File: src/rtl/ack_control_sequencer.sv
// Interrupt-acknowledge / poll control sequencer for an 8259A-style controller.
// Tracks INTA_n and read edges and drives the acknowledge control state, ISR latch, IRR freeze and captured vector.
module ack_control_sequencer (
  input  logic       clock,
  input  logic       reset,
  input  logic       interrupt_acknowledge_n,
  input  logic       read,
  input  logic       poll_command,
  input  logic       write_icw1,
  input  logic       u8086_or_mcs80_config,
  input  logic       cascade_slave,
  input  logic       cascade_slave_enable,
  input  logic [7:0] interrupt,
  output logic [2:0] control_state,
  output logic [7:0] interrupt_when_ack1,
  output logic       latch_in_service,
  output logic       freeze,
  output logic       end_of_acknowledge_sequence,
  output logic       end_of_poll_command
);

  typedef enum logic [2:0] {
    CTL_READY = 3'b000,
    ACK1      = 3'b001,
    ACK2      = 3'b010,
    ACK3      = 3'b011,
    POLL      = 3'b100
  } state_t;

  state_t     state_q, state_d;
  logic       inta_prev_q;
  logic       read_prev_q;
  logic [7:0] iwa1_q, iwa1_d;
  logic       freeze_q, freeze_d;
  logic       latch_q, latch_d;
  logic       eoa_q, eoa_d;
  logic       eop_q, eop_d;

  logic inta_fall, inta_rise, read_rise, read_fall;

  // A slave only claims the acknowledge when the CAS lines address it.
  function automatic logic ack_latch_ok(input logic [7:0] irq, input logic slave,
                                        input logic slave_en);
    return (irq != 8'h00) && (!slave || slave_en);
  endfunction

  always_comb begin
    inta_fall = inta_prev_q & ~interrupt_acknowledge_n;
    inta_rise = ~inta_prev_q & interrupt_acknowledge_n;
    read_rise = ~read_prev_q & read;
    read_fall = read_prev_q & ~read;
  end

  always_comb begin
    state_d  = state_q;
    iwa1_d   = iwa1_q;
    freeze_d = freeze_q;
    latch_d  = 1'b0;
    eoa_d    = 1'b0;
    eop_d    = 1'b0;
    case (state_q)
      CTL_READY: begin
        if (inta_fall) begin
          state_d  = ACK1;
          iwa1_d   = interrupt;
          freeze_d = 1'b1;
          latch_d  = ack_latch_ok(interrupt, cascade_slave, cascade_slave_enable);
        end else if (poll_command) begin
          state_d = POLL;
        end
      end
      ACK1: begin
        if (inta_rise) state_d = ACK2;
      end
      ACK2: begin
        if (inta_rise) begin
          if (u8086_or_mcs80_config) begin
            state_d = ACK3;
          end else begin
            state_d  = CTL_READY;
            freeze_d = 1'b0;
            eoa_d    = 1'b1;
          end
        end
      end
      ACK3: begin
        if (inta_rise) begin
          state_d  = CTL_READY;
          freeze_d = 1'b0;
          eoa_d    = 1'b1;
        end
      end
      POLL: begin
        // An INTA fall aborts the poll and starts a normal acknowledge.
        if (inta_fall) begin
          state_d  = ACK1;
          iwa1_d   = interrupt;
          freeze_d = 1'b1;
          latch_d  = ack_latch_ok(interrupt, cascade_slave, cascade_slave_enable);
        end else if (read_rise) begin
          iwa1_d  = interrupt;
          latch_d = (interrupt != 8'h00);
        end else if (read_fall) begin
          state_d = CTL_READY;
          eop_d   = 1'b1;
        end
      end
      default: begin
        state_d  = CTL_READY;
        freeze_d = 1'b0;
      end
    endcase
  end

  always_ff @(posedge clock) begin
    if (reset || write_icw1) begin
      state_q     <= CTL_READY;
      inta_prev_q <= 1'b1;
      read_prev_q <= 1'b0;
      iwa1_q      <= 8'h00;
      freeze_q    <= 1'b0;
      latch_q     <= 1'b0;
      eoa_q       <= 1'b0;
      eop_q       <= 1'b0;
    end else begin
      state_q     <= state_d;
      inta_prev_q <= interrupt_acknowledge_n;
      read_prev_q <= read;
      iwa1_q      <= iwa1_d;
      freeze_q    <= freeze_d;
      latch_q     <= latch_d;
      eoa_q       <= eoa_d;
      eop_q       <= eop_d;
    end
  end

  assign control_state               = state_q;
  assign interrupt_when_ack1         = iwa1_q;
  assign latch_in_service            = latch_q;
  assign freeze                      = freeze_q;
  assign end_of_acknowledge_sequence = eoa_q;
  assign end_of_poll_command         = eop_q;

endmodule

File: config.mk
export PLATFORM = asap7
export DESIGN_NAME = ack_control_sequencer
export DESIGN_NICKNAME = d
export VERILOG_FILES = /design/src/rtl/ack_control_sequencer.sv
export SDC_FILE = /design/constraint.sdc
export NUM_CORES = 1
export LEC_CHECK = 0
export ABC_AREA = 0
export CAP_MARGIN = 20
export CORE_ASPECT_RATIO = 1.1
export CORE_UTILIZATION = 50
export CORNER = BC
export DETAILED_ROUTE_END_ITERATION = 6
export DONT_BUFFER_PORTS = 1
export PLACE_DENSITY = 0.7
export SLEW_MARGIN = 20
export SYNTH_ARGS = -nofsm -noshare
export SYNTH_HDL_FRONTEND = slang
export SYNTH_SLANG_ARGS = --single-unit
export TNS_END_PERCENT = 20
File: constraint.sdc
# times in ps, capacitances in fF
create_clock -name clock -period 200 [get_ports clock]
set_input_delay 20 -clock clock [delete_from_list [all_inputs] [get_ports clock]]
set_output_delay 20 -clock clock [all_outputs]
set_load 3 [all_outputs]
# Word-level counts from Yosys, hierarchy flattened
# Index checks and enable logic that the tools add are counted.
[word_totals]
regBits = 17
input_bits = 17
out_inout_bits = 15
wordCells = 72
[classes]
n_eq_ne = 14
muxes = 28
bitwise_logic = 10
n_reduce_logical = 12
[ops]
columns = ["op", "count"]
rows = [
  ["2-to-1 mux 3 bit", 8],
  ["2-to-1 mux 8 bit", 3],
  ["one-hot mux 8 bit (2 select lines)", 1],
  ["one-hot mux 3 bit (5 select lines)", 1],
  ["inequality test 3 bit, second input constant", 4],
  ["2-to-1 mux 1 bit", 11],
  ["inequality test 2 bit, second input constant", 5],
  ["nonzero test 8 bit", 1],
  ["== test 3 x 2 -> 1 bit, second input constant", 2],
  ["NOT 1 bit", 6],
  ["AND reduction 6 bit", 1],
  ["AND reduction 5 bit", 1],
  ["AND 1 bit", 4],
  ["one-hot mux 1 bit (2 select lines)", 2],
  ["one-hot mux 1 bit (4 select lines)", 1],
  ["OR reduction 4 bit", 1],
  ["== test 3 x 1 -> 1 bit, second input constant", 1],
  ["== test 3 bit, second input constant", 1],
  ["zero test 3 bit", 1],
  ["AND reduction 3 bit", 1],
  ["logical OR 1 bit", 2],
  ["2-to-1 mux 2 bit", 1],
  ["inequality test 2 x 1 -> 1 bit, second input constant", 1],
  ["nonzero test 2 bit", 1],
  ["other kinds (3)", 3],
]

# Logic depth before layout (Yosys ltp)
# Gate-level depths: netlist (run 1).
[logic_depth]
word_depth = 6
depth_mapped = 6
depth_no_buf = 4

# Worst setup path after synthesis (run 1)
# No wires, ideal clock.
[synth_timing]
path_type = "reg-to-reg"
from = "register state_q[2], in the netlist control_state[2]"
to = "register iwa1_q[0], in the netlist interrupt_when_ack1[0]"
setup_ps = 15.2
arrival_time_ps = 139.4
t_required_ps = 184.8
path_slack_ps = 45.4
path_stages_with_launch = 6
path_buffers = 1
synth_period_minus_slack_ps = 154.6
cell_sequence = "DFFHQNx1 -> INVx5 -> AO32x1 -> BUFx6f -> NAND2x2 -> OA211x2"
[synth_between]
elab_chain_len = 3
word_cells_on_any_way = 7
cone_classes = "3 x eq/ne; 1 x mux; 3 x reduce/logical"
[synth_rtl]
columns = ["element", "line_no", "text"]
rows = [
  ["from (decl)", "30", "state_t state_q, state_d;"],
  ["from (signal assigned)", "126", "state_q <= state_d;"],
  ["== test 3 bit or zero test 3 bit (tied branches)", "61", "case (state_q)"],
  ["inequality test 3 bit (no source line), or another cell as far along", "n/a", ""],
  ["AND reduction 3 bit (no source line)", "n/a", ""],
  ["to (signal assigned)", "129", "iwa1_q <= iwa1_d;"],
  ["to (decl)", "33", "logic [7:0] iwa1_q, iwa1_d;"],
]
# Parallel ways exist; a longest one is shown, timed or not.
# A chain may end at the register's enable or synchronous reset.

# Worst setup path after layout (run 1)
[layout_timing]
from = "register state_q[2], in the netlist control_state[2]"
to = "register iwa1_q[2], in the netlist interrupt_when_ack1[2]"
# Same word-level chain as after synthesis.

==> results of run 1 <==
[registers in the layout (all words and copies together) (netlist names)]
| register | cells |
|---|---|
| latch_in_service | 1 |
| control_state | 3 |
| end_of_acknowledge_sequence | 1 |
| interrupt_when_ack1 | 8 |
| read_prev_q | 1 |
| freeze | 1 |
| inta_prev_q | 1 |
| end_of_poll_command | 1 |
[worst register-to-register path, stage by stage, from the launching register on]
cell	delay, ps
DFFHQNx1	59
INVx5	14
AO32x1	45
NAND2x2	26
OA211x2	24
[logic make-up after synthesis]
group / after synthesis / share of synthesized area, %
buffers and inverters: 24 / 12.6
AOI/OAI and AO/OA: 30 / 25.9
and+or+nand+nor: 25 / 20.9
DFF: 17 / 40.6
[final cells by class]
| cell class | instances | area share, % |
|---|---|---|
| Sequential cell | 17 | 34.7 |
| Clock buffer | 4 | 2.04 |
| Inverter | 19 | 6.22 |
| Multi-Input combinational cell | 55 | 40.0 |
| Timing Repair Buffer | 19 | 9.69 |
| Tap cell | 36 | 7.35 |
[power by group]
group	total, W	leakage, nW	switching, W	internal [W]
Clock	0.0000677	0.174	0.0000410	0.0000268
Sequential	0.000138	2.75	0.00000367	0.000135
Combinational	0.0000501	5.35	0.0000259	0.0000242
[path summary, 6_finish.rpt]
kind	startpoint	end	slack, ps	cells past startpoint
min reg2reg	read_prev_q	end_of_poll_command	54	2
max reg2reg	control_state[2]	interrupt_when_ack1[2]	25	4
min	write_icw1	control_state[0]	1	3
max	control_state[2]	interrupt_when_ack1[2]	25	4
[cell usage in the layout (no fill, tap or decap)]
cell type / n
AND2x2: 2
OR5x1: 4
AND5x1: 1
OAI21x1: 3
AO32x1: 1
AOI21x1: 2
OR3x1: 3
NAND2x2: 1
OA21x2: 3
OR2x2: 2
NAND2x1: 1
INVx5: 1
AND2x4: 1
AND3x1: 3
AOI211x1: 1
INVx1: 18
AO21x1: 12
NOR2x1: 3
BUFx2: 23
DFFHQNx1: 17
OR4x1: 1
OA211x2: 8
AND4x2: 3
[layer usage]
layer  up-vias  GRT usage [%]  routed length, um  share of wire (%)
M1         369              -                  -                  -
M2         471           12.9                 81                 32
M3          68           14.0                121                 48
M4          20           3.34                 33                 13
M5           0           3.16                 18                7.1
M6           0              0                  0                  0
M7           -              0                  0                  0
[stage by stage]
step	instance area, um^2	setup WS (ps)	util, %	hold slack, ps	power, W
5_1_grt	14.3	18.3	63.3	0.435	0.000263
3_5_place_dp	12.6	25.0	55.9	23.3	0.000185
2_1_floorplan	12.2	45.4	-	23.0	0.000187
4_1_cts	14.1	27.0	62.7	0.301	0.000255
3_3_place_gp	12.6	28.0	55.9	23.4	0.000185
6_report	14.3	24.8	63.3	1.38	0.000256
==> summary.md, run 1 <==
| Metric | Value |
|---|---|
| PD cells | 17900 nW/um^2 |
| Fillers | 131 |
| Ports | 32 |
| Cts-stage hold buffer count | 17 |
| Die X | 6.71 um |
| Post-synth top area cell | DFFHQNx1 |
| GR Util All Layers | 6.82% |
| Syn_area_per_cell | 0.127 um^2 |
| Worst vdd ir | 5.42 mV |
| Static Leak | 8.28 nW |
| Vias in the first global route | 897 |
| Setup TNS | 0 ps |
| Final net count | 132 |
| Global-route wire length before repair | 407 um |
| DR iter-0 viols | 18 |
| Clock root buffer | BUFx2 |
| Worst Path Arrival | 201 ps |
| Top-count cell post-synth | INVx1 |
| CTS max path bufs | 2 |
| Die Y | 7.18 um |
| Total setup buffers inserted after CTS | 0 |
| FF+latch area | 4.96 um^2 |
| Reg clk slew, reported paths | 22 ps |
| Worst setup SP type | register |
| Synthesis-stage register bit count | 17 |
| Core area | 22.6 um^2 |
| Total CTS buffers | 3 |
| Ratio of cells with drive above 1 in the final layout | 38.6% |
| Synth area leaders | DFFHQNx1 (41%), AO21x1 (8.6%), OA211x2 (7.6%) |
| CP Buf/Inv Count | 1 |
| Max cap viols | 0 |
| Cells after Synth | 96 |
| Die area | 48.2 um^2 |
| Synth-to-layout area growth | 16.9% |
| Post-Layout Cell Count | 150 |
| CP cell instances | INVx5 > AO32x1 > NAND2x2 > OA211x2 |
| Grt total ovfl | 0 |
| CTS H-tree depth | 1 |
| # clock sinks | 17 |
| Skew final | 2.12 ps |
| Fin. Hold Viols | 0 |
| Largest net degree at the start of global routing | 18 |
| Share of the synthesized area in the top cell type | 40.6% |
| Placer Congestion | 0.489 |
| Placed Instances | 127 |
| Rows | 18 |
| Tcrit/Tclk final | 87.6% |
| Vias per cell | 6.19 |
| Total Wirelength | 254 um |
| Prevailing post-synth register cell | DFFHQNx1 |
| Drc violations | 0 |
| Final Max Slew Viols | 0 |
| CP Max Fanout | 10 |
| Critical path's slowest cell | DFFHQNx1 |
| Family with the most delay on the worst path | compound AO/OA/AOI/OAI gates |
| Path type of the worst setup path | register to register |
| DP HPWL | 181 um |
| Seq/Total Area, Yosys | 40.6% |
| Synth top cells by count | INVx1 (18), DFFHQNx1 (17), AO21x1 (12) |
| Asr flop ratio synth | 0% |
| Area of the multi-input gates | 5.72 um^2 |
| Post-route antenna net violation count | 0 |
| Fmax | 5.71 GHz |
| Hold Crit Class | primary input to register |
| N_diodes | 0 |
| Final setup vio count | 0 |
| Average routed wire per standard cell | 1.69 um |
| Worst-margin pin slew | 62.2 ps |
| Initial Util | 54.1% |
| CP required | 226 ps |
| Mapped Area | 12.2 um^2 |
| Relative slew slack | 80.6% |
| Crit. End Element | register |
| Minimum clock period after layout | 175 ps |
| Outcome | completed |
| Yosys warns | 1 |
| RSZ-0062 raised after global routing | no |
| Slowest stage delay, CP | 59 ps |
| DR vias | 928 |
| First-pass DRT Iterations | 2 |
| Unique cell type count in the Yosys netlist | 24 |
| CTS tree | done |
| CTS resizes | 0 |
| Port Buffers | 0 |
| Post-Syn Nets | 113 |
| Skew-Pair Late Insertion Delay | 33 ps |
(Power assumes the default switching activity.)
==> run 2, diff against run 1 <==
--- a/config.mk
+++ b/config.mk
@@ -6,13 +6,13 @@
 export NUM_CORES = 1
 export LEC_CHECK = 0
 export ABC_AREA = 0
+export BUFFER_PORTS_ARGS = -buffer_cell BUFx2_ASAP7_75t_R
 export CAP_MARGIN = 20
 export CORE_ASPECT_RATIO = 1.1
 export CORE_UTILIZATION = 50
 export CORNER = BC
 export DETAILED_ROUTE_END_ITERATION = 6
-export DONT_BUFFER_PORTS = 1
-export PLACE_DENSITY = 0.7
+export PLACE_DENSITY = 0.81
 export SLEW_MARGIN = 20
 export SYNTH_ARGS = -nofsm -noshare
 export SYNTH_HDL_FRONTEND = slang
==> summary.md, run 2 (synthesized netlist as in run 1, its figures left out) <==
| Metric | Value |
|---|---|
| Total Wirelength | 235 um (-7.5%) |
| Setup TNS | 0 ps (unchanged) |
| Ratio of cells with drive above 1 in the final layout | 44.4% (+5.8 points) |
| Commonest cells after routing, fill and taps aside | BUFx2 (35), INVx1 (18), DFFHQNx1 (17) |
| Most common cell after layout, fill and taps aside | BUFx2 |
| Fmax | 5.82 GHz (+2.0%) |
| PD cells | 17400 nW/um^2 (-2.9%) |
| Cts-stage hold buffer count | 0 (-17) |
| Final net count | 144 (+9.1%) |
| Final setup vio count | 0 (unchanged) |
| Minimum clock period after layout | 172 ps (-3.43 ps) |
| GR Util All Layers | 6.39% (-0.43 points) |
| Fin. Hold Viols | 0 (unchanged) |
| Die Y | 7.18 um (unchanged) |
| Post-route antenna net violation count | 0 (unchanged) |
| Die area | 48.2 um^2 (unchanged) |
| Worst vdd ir | 7.07 mV (+30%) |
| Worst Path Arrival | 198 ps (-3 ps) |
| Total CTS buffers | 3 (unchanged) |
| Tcrit/Tclk final | 85.9% (-1.7 points) |
| Grt total ovfl | 0 (unchanged) |
| Reg2reg setup slack | 28 ps (+3 ps) |
| # clock sinks | 17 (unchanged) |
| DR vias | 959 (+3.3%) |
| Path type of the worst setup path | register to register |
| Average routed wire per standard cell | 1.45 um (-14%) |
| CTS H-tree depth | 1 (unchanged) |
| DR iter-0 viols | 32 (+14) |
| RSZ-0062 raised after global routing | no |
| CTS tree | done |
| CTS max path bufs | 2 (unchanged) |
| Largest net degree at the start of global routing | 18 (unchanged) |
| DP HPWL | 185 um (+2.2%) |
| Initial Util | 54.1% (unchanged) |
| Max cap viols | 0 (unchanged) |
| Final Max Slew Viols | 0 (unchanged) |
| Skew-Pair Late Insertion Delay | 33 ps (about the same) |
| Max reg flops | 8 (unchanged) |
| Area of the multi-input gates | 5.72 um^2 (unchanged) |
| Reg clk slew, reported paths | 22 ps (about the same) |
| Fillers | 135 (+3.1%) |
| Static Leak | 8.92 nW (+7.8%) |
| CP required | 226 ps (about the same) |
| Ports | 32 (unchanged) |
| Global-route wire length before repair | 386 um (-5.2%) |
| Skew final | 2.28 ps (+0.161 ps) |
| Core area | 22.6 um^2 (unchanged) |
| CTS resizes | 0 (unchanged) |
| Total setup buffers inserted after CTS | 0 (unchanged) |
| N_diodes | 0 (unchanged) |
| Clock root buffer | BUFx2 |
| First-pass DRT Iterations | 2 (unchanged) |
| Worst setup margin | 28.3 ps (+3.43 ps) |
| Hold Crit Class | primary input to register |
| CP Max Fanout | 10 (unchanged) |
| Vias in the first global route | 944 (+5.2%) |
| Vias per cell | 5.92 (-4.3%) |
| Synth-to-layout area growth | 24.1% |
| Drc violations | 0 (unchanged) |
| Outcome | completed |
| Place WS | 27.3 ps (+2.31 ps) |
| Die X | 6.71 um (unchanged) |
| FF+latch area | 4.96 um^2 (unchanged) |
| Relative slew slack | 80.7% (+0.16 points) |
| Placer Congestion | 0.522 (+6.7%) |
| Port Buffers | 31 (+31) |
| Crit. End Element | register |
| Worst-margin pin slew | 61.7 ps (-0.515 ps) |
| Rows | 18 (unchanged) |
| Worst setup SP type | register |
-- run 2: changes by cell type in the layout (fill, tap and decap cells not counted) --
| cell | previous run | this run |
|---|---|---|
| BUFx2 | 23 | 35 |
-- run 2: metrics by stage --
stage / util, % / hold slack [ps] / total power, W / std cells / area [um^2]
2_1_floorplan: - / 23.0 / 0.000187 / 96 / 12.2
3_3_place_gp: 65.9 / 38.8 / 0.000201 / 158 / 14.9
3_5_place_dp: 65.9 / 38.9 / 0.000201 / 158 / 14.9
4_1_cts: 67.2 / 0.986 / 0.000264 / 162 / 15.2
5_1_grt: 67.2 / 0.0226 / 0.000271 / 162 / 15.2
6_report: 67.2 / 1.28 / 0.000264 / 162 / 15.2
-- run 2: final timing paths --
kind,from,end,depth (start not counted)
worst max-delay path,control_state[2],interrupt_when_ack1[6],4
worst min register to register,read_prev_q,end_of_poll_command,2
worst max register to register,control_state[2],interrupt_when_ack1[6],4
worst min-delay path,read,read_prev_q,2
-- run 2: cell type report --
cell class,instances,area share (%)
multi-input cells,55,37.7
inverters,19,5.87
repair buffers,31,14.9
clock buffers,4,1.92
well taps,36,6.92
flip-flops and latches,17,32.7
-- run 2: worst max-delay path, stage by stage (launching register included) --
cell and delay, ps:
DFFHQNx1 60, INVx5 11, AO32x1 43, NAND2x2 25
OA211x2 24
-- run 2: per-layer routing --
metal | wire (um) | GRT usage, %
M4 | 27 | 2.62
M2 | 81 | 13.3
M6 | 0 | 0
M3 | 112 | 12.3
M7 | 0 | 0
M5 | 13 | 3.16
-- run 2: where the power goes --
group           total, W  switching [W]  internal (W)
Clock          0.0000679      0.0000411     0.0000268
Sequential      0.000138     0.00000377      0.000135
Combinational  0.0000577      0.0000298     0.0000279
==> run 3, diff against run 2 <==
==> constraint.sdc (replaced) <==
# times in ps, capacitances in fF
create_clock -name clock -period 170 [get_ports clock]
set_input_delay 17 -clock clock [delete_from_list [all_inputs] [get_ports clock]]
set_output_delay 17 -clock clock [all_outputs]
set_load 3 [all_outputs]
==> summary.md, run 3 (synthesized netlist as in run 1, its figures left out) <==
| Metric | Value |
|---|---|
| Outcome | completed |
| Fin Hold WS | 3.57 ps (+2.29 ps) |
| Final core occ | 68.7% (+1.5 points) |
| Initial Util | 54.1% (unchanged) |
| Static Leak | 9.34 nW (+4.6%) |
| Worst vdd ir | 6.12 mV (-14%) |
| CTS max path bufs | 2 (unchanged) |
| Final Max Slew Viols | 0 (unchanged) |
| Commonest cells after routing, fill and taps aside | BUFx2 (36), INVx1 (18), DFFHQNx1 (17) |
| CTS tree | done |
| First-pass DRT Iterations | 2 (unchanged) |
| Worst setup SP type | register |
| # clock sinks | 17 (unchanged) |
| Post-route antenna net violation count | 0 (unchanged) |
| Vias per cell | 5.86 (-0.98%) |
| Path type of the worst setup path | register to register |
| Ports | 32 (unchanged) |
| Skew-Pair Late Insertion Delay | 32 ps (about the same) |
| Die X | 6.71 um (unchanged) |
| CTS H-tree depth | 1 (unchanged) |
| Fmax | 6.25 GHz (+7.3%) |
| Clock root buffer | BUFx2 |
| N_diodes | 0 (unchanged) |
| Reg clk slew, reported paths | 21 ps (about the same) |
| DR iter-0 viols | 4 (-88%) |
| Port Buffers | 31 (unchanged) |
| PD cells | 20100 nW/um^2 (+15%) |
| Place WS | 8.68 ps (-18.6 ps) |
| Tcrit/Tclk final | 94.1% (+8.3 points) |
| Synth-to-layout area growth | 26.8% |
| Final net count | 148 (+2.8%) |
| Placer Congestion | 0.507 (-2.8%) |
| Fin area | 15.5 um^2 (+2.2%) |
| RSZ-0062 raised after global routing | no |
| Hold Crit Class | primary input to register |
| Crit. End Element | register |
| Largest net degree at the start of global routing | 18 (unchanged) |
| Drc violations | 0 (unchanged) |
| Die area | 48.2 um^2 (unchanged) |
| Global-route wire length before repair | 386 um (unchanged) |
| CP Max Fanout | 10 (unchanged) |
| DP HPWL | 192 um (+3.5%) |
| Fin. Hold Viols | 0 (unchanged) |
| CTS resizes | 0 (unchanged) |
| Setup TNS | 0 ps (unchanged) |
| DR vias | 973 (+1.5%) |
| Max reg flops | 8 (unchanged) |
| Max cap viols | 0 (unchanged) |
| Fillers | 138 (+2.2%) |
| Average routed wire per standard cell | 1.43 um (-1.6%) |
| Skew final | 2.16 ps (-0.118 ps) |
| Worst-margin pin slew | 61.6 ps (-0.0876 ps) |
| Grt total ovfl | 0 (unchanged) |
| Vias in the first global route | 959 (+1.6%) |
| Final setup vio count | 0 (unchanged) |
| GR Util All Layers | 6.41% (+0.022 points) |
| Ratio of cells with drive above 1 in the final layout | 46.2% (+1.7 points) |
| Die Y | 7.18 um (unchanged) |
| Worst Path Arrival | 185 ps (-12 ps) |
| CP required | 195 ps (-30 ps) |
| Total Wirelength | 237 um (+0.85%) |
| Core area | 22.6 um^2 (unchanged) |
| Relative slew slack | 80.7% (about the same) |
| Total CTS buffers | 3 (unchanged) |
| Minimum clock period after layout | 160 ps (-11.7 ps) |
| Rows | 18 (unchanged) |
| Worst setup margin | 10.0 ps (-18.3 ps) |
| Most common cell after layout, fill and taps aside | BUFx2 |
| Total setup buffers inserted after CTS | 0 (unchanged) |
| Post-place instance area | 15.1 um^2 (+1.8%) |
==> run 3: cell count changes in the layout (fill, tap and decap cells not counted), sizes merged <==
cell and change:
BUF +4
==> run 3: worst paths after layout <==
kind / startpoint / end / slack (ps) / cells after the start
max: control_state[2] / interrupt_when_ack1[2] / 10 / 4
min: interrupt[4] / interrupt_when_ack1[4] / 4 / 2
max reg2reg: control_state[2] / interrupt_when_ack1[2] / 10 / 4
min reg2reg: read_prev_q / end_of_poll_command / 53 / 2
==> run 3: worst max-delay path, cell delays in order (launching register included) <==
cell      delay (ps)
DFFHQNx1          51
INVx5             10
AO32x1            43
NAND2x2           25
OA211x2           23
==> run 3: area by class of cell <==
cell class                 count  area [um^2]  area share, %
multi-input combinational     55         5.72           36.9
sequential                    17         4.96           32.0
timing repair buffer          35         2.60           16.7
tap                           36         1.05           6.77
inverter                      19        0.889           5.74
clock buffer                   4        0.292           1.88
==> run 3: per-stage QoR <==
| step | power [W] | instances |
|---|---|---|
| final | 0.000311 | 166 |
| after global routing | 0.000320 | 166 |
| after CTS | 0.000312 | 166 |
| after detailed placement | 0.000238 | 161 |
| after global placement | 0.000237 | 161 |
| after floorplan | 0.000220 | 96 |
==> run 3: layer usage <==
layer  wire, um  global-route usage [%]  part of all wire (%)
M2           83                    13.5                    35
M5           20                    3.89                   8.4
M3          103                    11.3                    43
M6            0                       0                     0
M7            0                       0                     0
M4           31                    3.16                    13
==> run 3: report_power, final <==
group / total [W] / leakage [nW] / internal (W) / switching (W)
Combinational: 0.0000707 / 6.41 / 0.0000342 / 0.0000364
Sequential: 0.000162 / 2.75 / 0.000158 / 0.00000340
Clock: 0.0000784 / 0.174 / 0.0000315 / 0.0000470
==> run 3: repair_timing <==
| action | CTS | global route |
|---|---|---|
| endpoints found under the hold margin | 1 | 0 |
| hold buffers | 1 | 0 |
| setup endpoints to repair | 0 | 0 |
